==> config.mk <==
export PLATFORM = ihp-sg13g2
export DESIGN_NAME = sbus_frame_decoder
export DESIGN_NICKNAME = d
export VERILOG_FILES = /design/src/rtl/sbus_frame_decoder.sv
export SDC_FILE = /design/constraint.sdc
export NUM_CORES = 1
export LEC_CHECK = 0
export BUFFER_PORTS_ARGS = -buffer_cell sg13g2_buf_2
export CAP_MARGIN = 25
export CORE_AREA = 22 22 281 284
export CTS_CLUSTER_DIAMETER = 50
export DETAILED_ROUTE_END_ITERATION = 12
export DIE_AREA = 0 0 303 306
export GPL_TIMING_DRIVEN = 0
export PLACE_DENSITY = 0.68
export SYNTH_ARGS = -nofsm -noshare
export SYNTH_HDL_FRONTEND = slang
export SYNTH_SLANG_ARGS = --single-unit
==> constraint.sdc <==
create_clock -name clk -period 1.67 [get_ports clk]
set_input_delay 0.2505 -clock clk [delete_from_list [all_inputs] [get_ports clk]]
set_output_delay 0.2505 -clock clk [all_outputs]
set_load 0.02 [all_outputs]
==> src/rtl/sbus_frame_decoder.sv <==
// S.BUS frame decoder: assembles 25 8E2 bytes, validates the frame and
// unpacks 16x11-bit channels plus flags, committing only whole good frames.
module sbus_frame_decoder #(
  parameter logic [7:0] HEADER = 8'h0F,
  parameter logic [7:0] FOOTER = 8'h00,
  parameter int         ERR_W  = 8
) (
  input  logic             clk,
  input  logic             rst,
  input  logic             rx,
  input  logic             sample,
  input  logic             frame_sync,
  input  logic [3:0]       ch_sel,
  output logic [10:0]      ch_value,
  output logic             ch17,
  output logic             ch18,
  output logic             frame_lost,
  output logic             failsafe,
  output logic             frame_valid,
  output logic             frame_err,
  output logic [ERR_W-1:0] err_cnt,
  output logic             busy
);

  typedef enum logic [1:0] {
    IDLE,
    RECV,
    CHECK
  } state_e;

  state_e             state_q, state_d;
  logic [4:0]         byte_idx_q, byte_idx_d;
  logic [3:0]         bit_idx_q, bit_idx_d;
  logic [11:0]        shreg_q, shreg_d;
  logic               bad_q, bad_d;
  logic [18:0]        acc_q, acc_d;
  logic [4:0]         n_q, n_d;
  logic [4:0]         k_q, k_d;
  logic [15:0][10:0]  sh_ch_q, sh_ch_d;
  logic [3:0]         sh_flg_q, sh_flg_d;
  logic [15:0][10:0]  ch_q, ch_d;
  logic [3:0]         flg_q, flg_d;
  logic               fv_q, fv_d;
  logic               fe_q, fe_d;
  logic [ERR_W-1:0]   err_q, err_d;

  logic [11:0] byte_nx;
  logic [7:0]  data;
  logic        byte_bad;
  logic        bad_now;
  logic        bad_fin;
  logic [18:0] acc_or;
  logic [4:0]  n_sum;
  logic        restart;
  logic        count_err;

  always_comb begin
    state_d    = state_q;
    byte_idx_d = byte_idx_q;
    bit_idx_d  = bit_idx_q;
    shreg_d    = shreg_q;
    bad_d      = bad_q;
    acc_d      = acc_q;
    n_d        = n_q;
    k_d        = k_q;
    sh_ch_d    = sh_ch_q;
    sh_flg_d   = sh_flg_q;
    ch_d       = ch_q;
    flg_d      = flg_q;
    fv_d       = 1'b0;
    fe_d       = 1'b0;
    err_d      = err_q;
    restart    = 1'b0;
    count_err  = 1'b0;

    // Byte as it stands once the current bit is shifted in (LSB first).
    byte_nx  = {rx, shreg_q[11:1]};
    data     = byte_nx[8:1];
    byte_bad = byte_nx[0] | ~(&byte_nx[11:10]) | (^byte_nx[9:1]);
    bad_now  = bad_q | byte_bad;
    bad_fin  = bad_now | (data != FOOTER) |
               (n_q != 5'd0) | (k_q != 5'd16);
    acc_or   = acc_q | (19'(data) << n_q);
    n_sum    = n_q + 5'd8;

    unique case (state_q)
      IDLE: restart = frame_sync;
      RECV: begin
        if (frame_sync) begin
          restart = 1'b1;
          if (byte_idx_q != 5'd0 || bit_idx_q != 4'd0) begin
            fe_d      = 1'b1;
            count_err = 1'b1;
          end
        end else if (sample) begin
          shreg_d   = byte_nx;
          bit_idx_d = bit_idx_q + 4'd1;
          if (bit_idx_q == 4'd11) begin
            bit_idx_d  = 4'd0;
            byte_idx_d = byte_idx_q + 5'd1;
            bad_d      = bad_now;
            unique case (1'b1)
              (byte_idx_q == 5'd0):
                bad_d = bad_now | (data != HEADER);
              (byte_idx_q inside {[5'd1:5'd22]}): begin
                acc_d = acc_or;
                n_d   = n_sum;
                if (n_sum >= 5'd11) begin
                  if (!k_q[4]) sh_ch_d[k_q[3:0]] = acc_or[10:0];
                  k_d   = k_q + 5'd1;
                  acc_d = acc_or >> 11;
                  n_d   = n_sum - 5'd11;
                end
              end
              (byte_idx_q == 5'd23):
                sh_flg_d = data[3:0];
              (byte_idx_q == 5'd24): begin
                state_d = CHECK;
                bad_d   = bad_fin;
                if (bad_fin) begin
                  fe_d      = 1'b1;
                  count_err = 1'b1;
                end else begin
                  fv_d  = 1'b1;
                  ch_d  = sh_ch_q;
                  flg_d = sh_flg_q;
                end
              end
              default: ;
            endcase
          end
        end
      end
      CHECK: begin
        // Verdict was applied on entry; this cycle carries the pulse.
        state_d = IDLE;
        restart = frame_sync;
      end
      default: state_d = IDLE;
    endcase

    if (count_err && err_q != {ERR_W{1'b1}})
      err_d = err_q + ERR_W'(1);

    if (restart) begin
      state_d    = RECV;
      byte_idx_d = 5'd0;
      bit_idx_d  = 4'd1;
      shreg_d    = {rx, 11'd0};
      bad_d      = 1'b0;
      acc_d      = '0;
      n_d        = 5'd0;
      k_d        = 5'd0;
    end
  end

  always_ff @(posedge clk or negedge rst) begin
    if (!rst) begin
      state_q    <= IDLE;
      byte_idx_q <= '0;
      bit_idx_q  <= '0;
      shreg_q    <= '0;
      bad_q      <= 1'b0;
      acc_q      <= '0;
      n_q        <= '0;
      k_q        <= '0;
      sh_ch_q    <= '0;
      sh_flg_q   <= '0;
      ch_q       <= '0;
      flg_q      <= '0;
      fv_q       <= 1'b0;
      fe_q       <= 1'b0;
      err_q      <= '0;
    end else begin
      state_q    <= state_d;
      byte_idx_q <= byte_idx_d;
      bit_idx_q  <= bit_idx_d;
      shreg_q    <= shreg_d;
      bad_q      <= bad_d;
      acc_q      <= acc_d;
      n_q        <= n_d;
      k_q        <= k_d;
      sh_ch_q    <= sh_ch_d;
      sh_flg_q   <= sh_flg_d;
      ch_q       <= ch_d;
      flg_q      <= flg_d;
      fv_q       <= fv_d;
      fe_q       <= fe_d;
      err_q      <= err_d;
    end
  end

  assign ch_value    = ch_q[ch_sel];
  assign ch17        = flg_q[0];
  assign ch18        = flg_q[1];
  assign frame_lost  = flg_q[2];
  assign failsafe    = flg_q[3];
  assign frame_valid = fv_q;
  assign frame_err   = fe_q;
  assign err_cnt     = err_q;
  assign busy        = (state_q != IDLE);

endmodule
==> impl_summary.txt, run 1 <==
----------------------------------------------------
[Status]
  Run status ... complete, but fails checks
  Failing checks ... max-fanout violations, negative setup slack

[Timing]
  Number of max-fanout violations in the final report ... 1
  Count of final max-slew check failures ... 0
  Setup violation total in the final timing report ... 227
  Worst path setup slack after routing ... -0.2550 ns
  Final critical-path required period ... 1.925 ns
  Least-Margin Pin Slew ... 0.3471 ns
  Maximum achievable frequency ... 0.5195 GHz
  Final period utilization ... 115.3%
  Unrepaired setup endpoints after global routing ... yes
  Final hold violation count ... 0
  Clock Skew ... 0.009773 ns
  Headroom to the max-slew limit ... 86.16%

[Floorplan]
  I/O pin count ... 35
  Tap Cells ... 0
  Die Ht ... 306 µm
  Horiz. Die Dim ... 303 µm
  Starting Density ... 51.06%
  Die area ... 92720 µm²
  Number of rows created at floorplan ... 69
  Area of the core ... 67480 µm²

[Synthesis]
  Syn nets ... 1519
  Yosys Warn Count ... 1
  Flip-flop and latch count after synthesis ... 422
  Post-synthesis instance total ... 1510
  Number of distinct library cell variants in the gate-level netlist after synthesis ... 35
  Average cell area after synthesis ... 22.82 µm²
  Fraction of the yosys area taken by sequential cells ... 60.00%
  Synthesized area ... 34460 µm²

[Final layout]
  Register area ... 20690 µm²
  Number of antenna cells inserted ... 0
  Non-filler instance count after layout ... 1977
  Fillcell total ... 2682
  Area growth syn-to-layout ... 32.30%
  Area occupied by multi-input gates ... 12460 µm²
  Nets ... 1955
  Commonest cells after routing, fill and taps aside ... sg13g2_dfrbpq_1, sg13g2_buf_1, sg13g2_mux2_1
  Ratio of cells with drive above 1 in the final layout ... 25.04%
  Most frequent standard cell in the layout excluding fill and tap cells ... sg13g2_dfrbpq_1

[CTS]
  Clock transition time at the flip-flop clock pins of the worst setup and hold paths ... 0.02 ns
  Maximum clock insertion buffer count ... 3
  Clock latency of the later-clocked register in the worst-skew pair ... 0.41 ns
  Sinks on the clock net ... 422
  Clock tree from TritonCTS ... done
  H-Tree Level Count ... 4
  CTS Root Cell ... sg13g2_buf_8
  Num CTS Buffers ... 81

[Route]
  Violation count after the first detailed-routing iteration ... 1095
  Drt pass-1 iters ... 5
  Total wire length after detailed routing ... 84130 µm
  DRC violation count after routing ... 0
  Via count ... 14350
  Antenna Nets Post-Route ... 0
  Via density per instance ... 7.259
  Wirelength per Cell ... 42.56 µm

[Pwr]
  Sequential fraction of design power ... 54.1%
  Leakage Power ... 1854 nW
  Power density over the cells ... 561.7 nW/µm²
  Switching fraction of total power ... 15.28%
  Total power consumption of the routed design ... 0.02561 W
  Switching power total ... 0.003914 W
  Int Pwr ... 0.02169 W
  Gate power share ... 2.7%
  Proportion of power drawn by the clock network ... 43.2%
  Peak ir drop on the vdd network ... 0.008366 V

[GRT]
  Antenna violations before repair ... 0
  Busiest layer in global routing ... Metal2
  First-pass GRT wire length ... 114100 µm
  Maximum number of pins on one net before global-route repair ... 17
  Vias in the first global route ... 14130
  Metal3 track demand over resource in global routing ... 17.05%
  Total GRT Usage ... 10.94%
  GRT Metal4 Usage ... 1.174%
  Total grt overflow ... 0
  Metal2 layer usage reported by global route ... 26.69%

[Critical path]
  Worst r2r path cells ... 16
  Launching element type of the critical path ... flop
  Worst r2r dst ... ch_q[113]$_DFFE_PN0P_
  Sort of element at the end of the critical path ... flop
  Maximum net fanout on the critical path ... 8
  Arrival @ worst endpoint ... 2.20 ns
  Worst reg2reg startpoint ... shreg_q[2]$_DFFE_PN0P_
  Required time reported for the critical path endpoint ... 1.95 ns
  Setup Crit Path Kind ... flop to flop
  Reg2Reg Setup Slack ... -0.26 ns

[Placement]
  Post-Place Cells ... 1715
  Estimated wirelength of the detail-placed design ... 54940 µm
  Pre-CTS setup slack ... -1.471 ns
  Number of I/O port buffers ... 31
  Last weighted congestion value of the routability-driven placer ... 0.4943

[Hold path]
  Depth of the worst hold-timing path ... 2
  Worst min-delay path category ... input pin to flop
  Endpoint, Worst Hold ... shreg_q[11]$_DFFE_PN0P_
  Source of the worst hold timing path ... rx

[Run]
  Number of max-capacitance violations reported ... 0

----------------------------------------------------
==> registers in the layout, indices dropped and copies added, names as in the netlist, 5 cells and up <==
name	cells
err_cnt	8
acc_q	19
ch_q	176
k_q	5
n_q	5
sh_ch_q	176
shreg_q	11
byte_idx_q	5
==> cells in the mapped netlist <==
cell               n  area (µm²)
sg13g2_a221oi_1    4       58.06
sg13g2_nor3_1      3       27.22
sg13g2_and2_1     28       254.0
sg13g2_nor4_1      5       54.43
sg13g2_nor4_2      6       130.6
sg13g2_a21o_1      5       63.50
sg13g2_or2_1       2       18.14
sg13g2_xor2_1      9       130.6
sg13g2_and4_1      2       29.03
sg13g2_nand3b_1    2       25.40
sg13g2_inv_1       8       43.55
sg13g2_nand2_2     1       10.89
sg13g2_nor2b_1    14       127.0
sg13g2_buf_16     11       499.0
sg13g2_a21oi_2     3       43.55
sg13g2_nor3_2      4       65.32
sg13g2_xnor2_1    13       188.7
sg13g2_nand4_1    23       250.4
sg13g2_buf_2      28       254.0
sg13g2_nor2_1    100       725.8
sg13g2_o21ai_1   143        1297
sg13g2_dfrbpq_1  422       20670
sg13g2_a22oi_1     3       32.55
sg13g2_a21oi_1   106       961.6
sg13g2_or4_1       1       14.52
sg13g2_buf_4      18       261.3
sg13g2_and3_1      8       101.6
sg13g2_buf_8       3       70.76
sg13g2_nand2_1   156        1132
sg13g2_mux4_1     60        2286
sg13g2_or3_1       3       38.10
sg13g2_nand2b_1    9       81.65
sg13g2_mux2_1    206        3738
sg13g2_buf_1      81       587.9
sg13g2_nand3_1    20       181.4
==> power by group through the flow <==
stage / clock (W) / combinational, W / sequential [W]
finish: 0.0111 / 0.000680 / 0.0139
global route: 0.0114 / 0.000722 / 0.0139
CTS: 0.0110 / 0.000672 / 0.0139
detailed placement: 0 / 0.000655 / 0.0140
global placement: 0 / 0.000588 / 0.0142
floorplan: 0 / 0.000302 / 0.0140
==> worst max-delay path by stage <==
stage	startpoint	endpoint	slack (ns)
6_report	shreg_q[2]$_DFFE_PN0P_	ch_q[113]$_DFFE_PN0P_	-0.26
5_1_grt	shreg_q[2]$_DFFE_PN0P_	ch_q[40]$_DFFE_PN0P_	-0.33
4_1_cts	shreg_q[6]$_DFFE_PN0P_	bad_q$_DFFE_PN0P_	-0.24
3_5_place_dp	shreg_q[3]$_DFFE_PN0P_	ch_q[50]$_DFFE_PN0P_	-1.47
3_3_place_gp	rst	ch_q[20]$_DFFE_PN0P_	-3.98
2_1_floorplan	ch_sel[2]	ch_value[0]	0.04
==> through the flow <==
step            TNS, ns  util [%]  hold WS (ns)  area [µm²]
6_report         -33.88     67.56       0.06322       45590
5_1_grt          -62.08     67.56       0.03348       45590
4_1_cts          -25.00     63.91       0.04116       43120
3_5_place_dp    -329.79     53.35        0.2672       36000
3_3_place_gp   -1665.84     51.48        0.2674       34740
2_1_floorplan         0         -        0.2543       34460
==> what timing repair did <==
action,in CTS,in global routing
endpoints found under the setup margin,393,365
resized for setup,310,267
hold buffers,0,0
pin swaps,33,36
setup buffers,100,69
==> routing by layer <==
metal	share of wire (%)	vias to the layer above	wire, µm
Metal1	-	6656	-
Metal2	50	7061	41930
Metal3	42	625	35170
Metal4	8.3	10	6976
Metal5	0.068	-	57
==> layout make-up <==
class,instances,share of cell area (%)
flip-flops and latches,422,45.39
multi-input cells,939,27.33
repair buffers,362,13.01
clock buffers,90,8.621
plain buffers,132,5.186
clock inverters,24,0.3701
inverters,8,0.09552
==> kinds of logic (layout without fill, tap and decap cells) <==
group	Yosys count	in the layout	share of synthesized area (%)
flip-flops	422	422	60.00
AND/OR/NAND/NOR	387	387	9.483
multiplexers	266	266	17.48
AO/OA/AOI/OAI	264	264	7.129
buffers and inverters	149	616	4.981
XOR/XNOR	22	22	0.9268
==> worst max-delay path: stages, from the launching register on <==
cell,delay [ns]
sg13g2_dfrbpq_2,0.18
sg13g2_buf_8,0.08
sg13g2_buf_16,0.07
sg13g2_nor4_2,0.11
sg13g2_nand4_1,0.16
sg13g2_buf_1,0.11
sg13g2_nor4_2,0.18
sg13g2_and2_1,0.15
sg13g2_nand2_2,0.06
sg13g2_buf_8,0.09
sg13g2_buf_16,0.07
sg13g2_buf_4,0.08
sg13g2_buf_16,0.08
sg13g2_buf_16,0.08
sg13g2_buf_16,0.07
sg13g2_buf_16,0.08
sg13g2_mux2_1,0.14
No activity file was read; power rests on OpenSTA's default activity.
==> inputs of run 2 (changes only) <==
--- a/config.mk
+++ b/config.mk
@@ -16,3 +16,4 @@
 export SYNTH_ARGS = -nofsm -noshare
 export SYNTH_HDL_FRONTEND = slang
 export SYNTH_SLANG_ARGS = --single-unit
+export TNS_END_PERCENT = 1
==> run 2 against run 1 <==
Against the previous run: the run still ends with max-fanout violations, negative setup slack unresolved; sequential power about the same; clock power about the same; cell count down 5.2%; setup slack better by 0.064 ns; worst hold slack better by 0.0022 ns; register-to-register slack better by 0.06 ns; die area unchanged; first-iteration DRC count down 20%; clock skew up 0.0044 ns; critical path type unchanged; critical endpoint is now flg_q[1]$_DFFE_PN0P_.
==> impl_summary.txt, run 2 (synthesized netlist as in run 1, its figures left out) <==
----------------------------------------------------
[Status]
  Run status ... complete, but fails checks
  Failing checks ... max-fanout violations, negative setup slack

[Route]
  Antenna Nets Post-Route ... 0
  Total wire length after detailed routing ... 77100 µm
  DRC violation count after routing ... 0
  Drt pass-1 iters ... 5
  Wirelength per Cell ... 41.12 µm
  Via density per instance ... 7.124
  Violation count after the first detailed-routing iteration ... 872
  Via count ... 13360

[Pwr]
  Int Pwr ... 0.02169 W
  Leakage Power ... 1946 nW
  Total power consumption of the routed design ... 0.02554 W
  Switching fraction of total power ... 15.08%
  Peak ir drop on the vdd network ... 0.02183 V
  Proportion of power drawn by the clock network ... 43.1%
  Switching power total ... 0.003852 W
  Power density over the cells ... 596.2 nW/µm²
  Sequential fraction of design power ... 54.3%
  Gate power share ... 2.6%

[Placement]
  Estimated wirelength of the detail-placed design ... 54940 µm
  Placed Instance Area ... 36000 µm²
  Post-Place Cells ... 1715
  Last weighted congestion value of the routability-driven placer ... 0.4943
  Number of I/O port buffers ... 31

[Critical path]
  Arrival @ worst endpoint ... 2.14 ns
  Reg2Reg Setup Slack ... -0.19 ns
  Required time reported for the critical path endpoint ... 1.94 ns
  Maximum net fanout on the critical path ... 8
  Most frequent cell on the critical path ... sg13g2_buf_16
  Worst r2r path cells ... 13
  Cell chain of the critical path ... buf_8, buf_16, nor4_2, nand4_1, buf_1, nor4_2, and2_1, nand2_2, buf_16, buf_2, buf_8, buf_16, mux2_1
  Worst r2r dst ... flg_q[1]$_DFFE_PN0P_
  Launching element type of the critical path ... flop
  Slowest CP cell ... sg13g2_dfrbpq_2
  Worst reg2reg startpoint ... shreg_q[2]$_DFFE_PN0P_
  Setup Crit Path Kind ... flop to flop
  Critical path's largest stage delay ... 0.18 ns
  Sort of element at the end of the critical path ... flop

[Floorplan]
  Tap Cells ... 0
  I/O pin count ... 35
  Area of the core ... 67480 µm²
  Starting Density ... 51.06%
  Number of rows created at floorplan ... 69
  Die area ... 92720 µm²
  Die Ht ... 306 µm
  Horiz. Die Dim ... 303 µm

[Hold path]
  Worst min-delay path category ... input pin to flop
  Endpoint, Worst Hold ... shreg_q[11]$_DFFE_PN0P_
  Source of the worst hold timing path ... rx
  Depth of the worst hold-timing path ... 2

[CTS]
  Clock transition time at the flip-flop clock pins of the worst setup and hold paths ... 0.02 ns
  Sinks on the clock net ... 422
  H-Tree Level Count ... 4
  Num CTS Buffers ... 81
  Maximum clock insertion buffer count ... 3
  Clock latency of the later-clocked register in the worst-skew pair ... 0.41 ns
  CTS Root Cell ... sg13g2_buf_8
  Clock tree from TritonCTS ... done

[Timing]
  Count of final max-slew check failures ... 0
  Final critical-path required period ... 1.861 ns
  Least-Margin Pin Slew ... 0.3590 ns
  Hold slack final ... 0.06542 ns
  Final hold violation count ... 0
  Setup violation total in the final timing report ... 209
  Unrepaired setup endpoints after global routing ... yes
  Clock Skew ... 0.01414 ns
  Worst path setup slack after routing ... -0.1907 ns
  Final period utilization ... 111.4%
  Headroom to the max-slew limit ... 85.68%
  Maximum achievable frequency ... 0.5374 GHz
  Number of max-fanout violations in the final report ... 1

[Final layout]
  Commonest cells after routing, fill and taps aside ... sg13g2_dfrbpq_1, sg13g2_mux2_1, sg13g2_buf_1
  Area occupied by multi-input gates ... 12200 µm²
  Nets ... 1853
  Area growth syn-to-layout ... 24.33%
  Top Registers ... ch_q x176, sh_ch_q x176, acc_q x19
  Most frequent standard cell in the layout excluding fill and tap cells ... sg13g2_dfrbpq_1
  Area of all placed cells without fillers ... 42840 µm²
  Fillcell total ... 2951
  Non-filler instance count after layout ... 1875
  Register area ... 20690 µm²
  Number of antenna cells inserted ... 0
  Final cell utilization of the core ... 63.49%
  Ratio of cells with drive above 1 in the final layout ... 20.53%

[GRT]
  Antenna violations before repair ... 0
  Total grt overflow ... 0
  Vias in the first global route ... 13870
  Total GRT Usage ... 10.70%
  Maximum number of pins on one net before global-route repair ... 17
  First-pass GRT wire length ... 111700 µm

[Run]
  Number of max-capacitance violations reported ... 0

----------------------------------------------------
## run 2: final cells by class
class,instances,area share [%]
Sequential cell,422,48.29
Multi-Input combinational cell,939,28.47
Clock buffer,90,9.174
Timing Repair Buffer,256,8.945
Buffer,136,4.625
Clock inverter,24,0.3939
Inverter,8,0.1016
## run 2: worst max-delay path by stage
stage                      startpoint                    to  cells past startpoint
2_1_floorplan               ch_sel[2]           ch_value[0]                      4
3_3_place_gp                      rst  ch_q[20]$_DFFE_PN0P_                      1
3_5_place_dp   shreg_q[3]$_DFFE_PN0P_  ch_q[50]$_DFFE_PN0P_                     15
4_1_cts        shreg_q[6]$_DFFE_PN0P_  ch_q[29]$_DFFE_PN0P_                     15
5_1_grt        shreg_q[2]$_DFFE_PN0P_  ch_q[29]$_DFFE_PN0P_                     14
6_report       shreg_q[2]$_DFFE_PN0P_  flg_q[1]$_DFFE_PN0P_                     13
## run 2: layer usage
metal / up-vias / track usage, % / routed length, µm
Metal3: 395 / 16.84 / 33800
Metal2: 6519 / 25.98 / 39070
Metal5: - / 0 / 15
Metal4: 2 / 1.109 / 4220
Metal1: 6441 / - / -
## run 2: power by group through the flow
stage | logic, W | registers (W) | clock network (W)
CTS | 0.000672 | 0.0139 | 0.0110
floorplan | 0.000302 | 0.0140 | 0
finish | 0.000673 | 0.0139 | 0.0110
global placement | 0.000588 | 0.0142 | 0
detailed placement | 0.000655 | 0.0140 | 0
global route | 0.000713 | 0.0139 | 0.0114
## run 2: timing repair
item                       in CTS  in global routing
setup endpoints to repair     393                352
pin swaps                      34                 21
resized for setup             305                 86
hold buffers                    0                  0
setup buffers                  56                  6
## run 2: metrics by stage
stage / setup WS (ns) / setup TNS, ns
3_5_place_dp: -1.471 / -329.79
4_1_cts: -0.2422 / -19.91
5_1_grt: -0.2854 / -46.32
6_report: -0.1907 / -27.01
2_1_floorplan: 0.03797 / 0
3_3_place_gp: -3.978 / -1665.84
## run 2: critical path, delay by kind of cell, from the launching register on
kind                   cells  cell delay (ns)
buffers and inverters      7             0.73
DFF                        1             0.18
muxes                      1             0.14
and+or+nand+nor            5             0.69
==> inputs of run 3 (changes only) <==
--- a/config.mk
+++ b/config.mk
@@ -13,6 +13,7 @@
 export DIE_AREA = 0 0 303 306
 export GPL_TIMING_DRIVEN = 0
 export PLACE_DENSITY = 0.68
+export RECOVER_POWER = 50
 export SYNTH_ARGS = -nofsm -noshare
 export SYNTH_HDL_FRONTEND = slang
 export SYNTH_SLANG_ARGS = --single-unit
==> run 3 against run 2 <==
Against the previous run: the flow still finishes with violations (max-fanout violations, negative setup slack); worst hold slack improved by 0.0018 ns; global-route usage is the same; setup slack improved by 0.0022 ns; maximum frequency grew 0.12%; total power decreased by 0.10%; first-iteration DRC count fell by 6.3%; via count rose by 0.44%; sequential power about the same; core utilization fell by 0.062 points; largest power group unchanged; highest routed layer unchanged.
==> impl_summary.txt, run 3 (synthesized netlist as in run 1, its figures left out) <==
----------------------------------------------------
[CTS]
  CTS Root Cell ... sg13g2_buf_8
  Clock transition time at the flip-flop clock pins of the worst setup and hold paths ... 0.02 ns
  Num CTS Buffers ... 81
  Clock latency of the later-clocked register in the worst-skew pair ... 0.40 ns
  Maximum clock insertion buffer count ... 3
  CTS hold repair buffers ... 0
  H-Tree Level Count ... 4
  Clock tree from TritonCTS ... done
  Sinks on the clock net ... 422

[Timing]
  Final hold violation count ... 0
  Maximum achievable frequency ... 0.5381 GHz
  Total Neg Setup Slack ... -28.96 ns
  Final period utilization ... 111.3%
  Number of max-fanout violations in the final report ... 1
  Count of final max-slew check failures ... 0
  Setup violation total in the final timing report ... 248
  Worst path setup slack after routing ... -0.1885 ns
  Final critical-path required period ... 1.859 ns
  Headroom to the max-slew limit ... 85.80%
  Least-Margin Pin Slew ... 0.3560 ns
  Clock Skew ... 0.01242 ns
  Unrepaired setup endpoints after global routing ... yes
  Hold slack final ... 0.06724 ns

[Critical path]
  Setup Crit Path Kind ... flop to flop
  Sort of element at the end of the critical path ... flop
  Maximum net fanout on the critical path ... 8
  Most frequent cell on the critical path ... sg13g2_buf_16
  Worst r2r dst ... flg_q[1]$_DFFE_PN0P_
  Cell chain of the critical path ... buf_8, buf_16, nor4_2, nand4_1, buf_1, nor4_2, and2_1, nand2_2, buf_16, buf_2, buf_8, buf_16, mux2_1
  Reg2Reg Setup Slack ... -0.19 ns
  Slowest CP cell ... sg13g2_dfrbpq_2
  Worst reg2reg startpoint ... shreg_q[2]$_DFFE_PN0P_
  Launching element type of the critical path ... flop
  Arrival @ worst endpoint ... 2.13 ns
  Critical path's top delay family ... buffers and inverters
  Critical path's largest stage delay ... 0.18 ns
  Worst Path Buf+Inv ... 7
  Required time reported for the critical path endpoint ... 1.94 ns
  Worst r2r path cells ... 13

[Route]
  Via count ... 13420
  Wirelength per Cell ... 41.09 µm
  Top sig layer ... Metal5
  Violation count after the first detailed-routing iteration ... 817
  Drt pass-1 iters ... 5
  Metal3 wire len ... 33870 µm
  Antenna Nets Post-Route ... 0
  Metal4 WL ... 4401 µm
  Total wire length after detailed routing ... 77050 µm
  Via density per instance ... 7.155
  Sum of routed wire segments on Metal2 ... 38700 µm
  DRC violation count after routing ... 0

[Final layout]
  Most frequent standard cell in the layout excluding fill and tap cells ... sg13g2_dfrbpq_1
  Ratio of cells with drive above 1 in the final layout ... 19.57%
  Top Registers ... ch_q x176, sh_ch_q x176, acc_q x19
  Non-filler instance count after layout ... 1875
  Fillcell total ... 2959
  Number of antenna cells inserted ... 0
  Area growth syn-to-layout ... 24.21%
  Commonest cells after routing, fill and taps aside ... sg13g2_dfrbpq_1, sg13g2_mux2_1, sg13g2_buf_1
  Nets ... 1853

[Hold path]
  Depth of the worst hold-timing path ... 2
  Source of the worst hold timing path ... rx
  Worst min-delay path category ... input pin to flop
  Endpoint, Worst Hold ... shreg_q[11]$_DFFE_PN0P_

[Floorplan]
  Tap Cells ... 0
  Horiz. Die Dim ... 303 µm
  Die Ht ... 306 µm
  Die area ... 92720 µm²
  Starting Density ... 51.06%
  Number of rows created at floorplan ... 69
  Area of the core ... 67480 µm²
  I/O pin count ... 35

[Status]
  Failing checks ... max-fanout violations, negative setup slack
  Run status ... complete, but fails checks

[GRT]
  Total grt overflow ... 0
  Antenna violations before repair ... 0
  Vias in the first global route ... 13870
  Total GRT Usage ... 10.70%
  First-pass GRT wire length ... 111700 µm
  Maximum number of pins on one net before global-route repair ... 17

[Placement]
  Estimated wirelength of the detail-placed design ... 54940 µm
  Number of I/O port buffers ... 31
  Last weighted congestion value of the routability-driven placer ... 0.4943
  Post-Place Cells ... 1715

[Pwr]
  Power density over the cells ... 596.2 nW/µm²
  Peak ir drop on the vdd network ... 0.02189 V
  Leakage Power ... 1946 nW

[Run]
  Number of max-capacitance violations reported ... 0

----------------------------------------------------
[run 3: cell count changes in the layout (fill, tap and decap cells not counted)]
| cell | delta |
|---|---|
| sg13g2_buf_1 | +16 |
| sg13g2_buf_2 | -16 |
| sg13g2_dfrbpq_1 | +1 |
| sg13g2_dfrbpq_2 | -1 |
| sg13g2_nor4_1 | +1 |
| sg13g2_nor4_2 | -1 |
[run 3: worst max path at each step]
stage | start | endpoint | slack [ns] | depth (start not counted)
after detailed placement | shreg_q[3]$_DFFE_PN0P_ | ch_q[50]$_DFFE_PN0P_ | -1.47 | 15
after CTS | shreg_q[6]$_DFFE_PN0P_ | ch_q[29]$_DFFE_PN0P_ | -0.24 | 15
after floorplan | ch_sel[2] | ch_value[0] | 0.04 | 4
after global placement | rst | ch_q[20]$_DFFE_PN0P_ | -3.98 | 1
final | shreg_q[2]$_DFFE_PN0P_ | flg_q[1]$_DFFE_PN0P_ | -0.19 | 13
after global routing | shreg_q[2]$_DFFE_PN0P_ | ch_q[29]$_DFFE_PN0P_ | -0.29 | 14
[run 3: area by class of cell]
type	instances	area, µm²	area share [%]
plain buffers	136	1981	4.629
multi-input cells	939	12190	28.47
repair buffers	256	3803	8.886
clock inverters	24	168.7	0.3943
inverters	8	43.55	0.1017
flip-flops and latches	422	20690	48.33
clock buffers	90	3930	9.183
[run 3: routing by layer]
metal | up-vias | track usage, %
Metal1 | 6449 | -
Metal3 | 412 | 16.84
Metal4 | 13 | 1.109
Metal5 | - | 0
Metal2 | 6542 | 25.98
[run 3: per-stage QoR]
stage / total power [W] / instance area, µm² / util, % / setup WS, ns
finish: 0.02552 / 42800 / 63.42 / -0.1885
global placement: 0.01474 / 34740 / 51.48 / -3.978
CTS: 0.02554 / 42300 / 62.69 / -0.2422
detailed placement: 0.01462 / 36000 / 53.35 / -1.471
floorplan: 0.01430 / 34460 / - / 0.03797
global route: 0.02595 / 42800 / 63.42 / -0.2854
[run 3: repair_timing]
action | 4_1_cts | 5_1_grt
endpoints found under the setup margin | 393 | 352
setup buffers | 56 | 6
resized for setup | 305 | 86
pin swaps | 34 | 21
[run 3: worst reg2reg max path: stages (launching register included)]
cell             delay, ns
sg13g2_dfrbpq_2       0.18
sg13g2_buf_8          0.08
sg13g2_buf_16         0.07
sg13g2_nor4_2         0.11
sg13g2_nand4_1        0.16
sg13g2_buf_1          0.11
sg13g2_nor4_2         0.17
sg13g2_and2_1         0.15
sg13g2_nand2_2        0.10
sg13g2_buf_16         0.10
sg13g2_buf_2          0.14
sg13g2_buf_8          0.13
sg13g2_buf_16         0.09
sg13g2_mux2_1         0.14
[run 3: power by group]
group          internal, W  total (W)  switching (W)
logic             0.000285   0.000657       0.000371
clock network      0.00759     0.0110        0.00341
registers           0.0138     0.0139      0.0000587
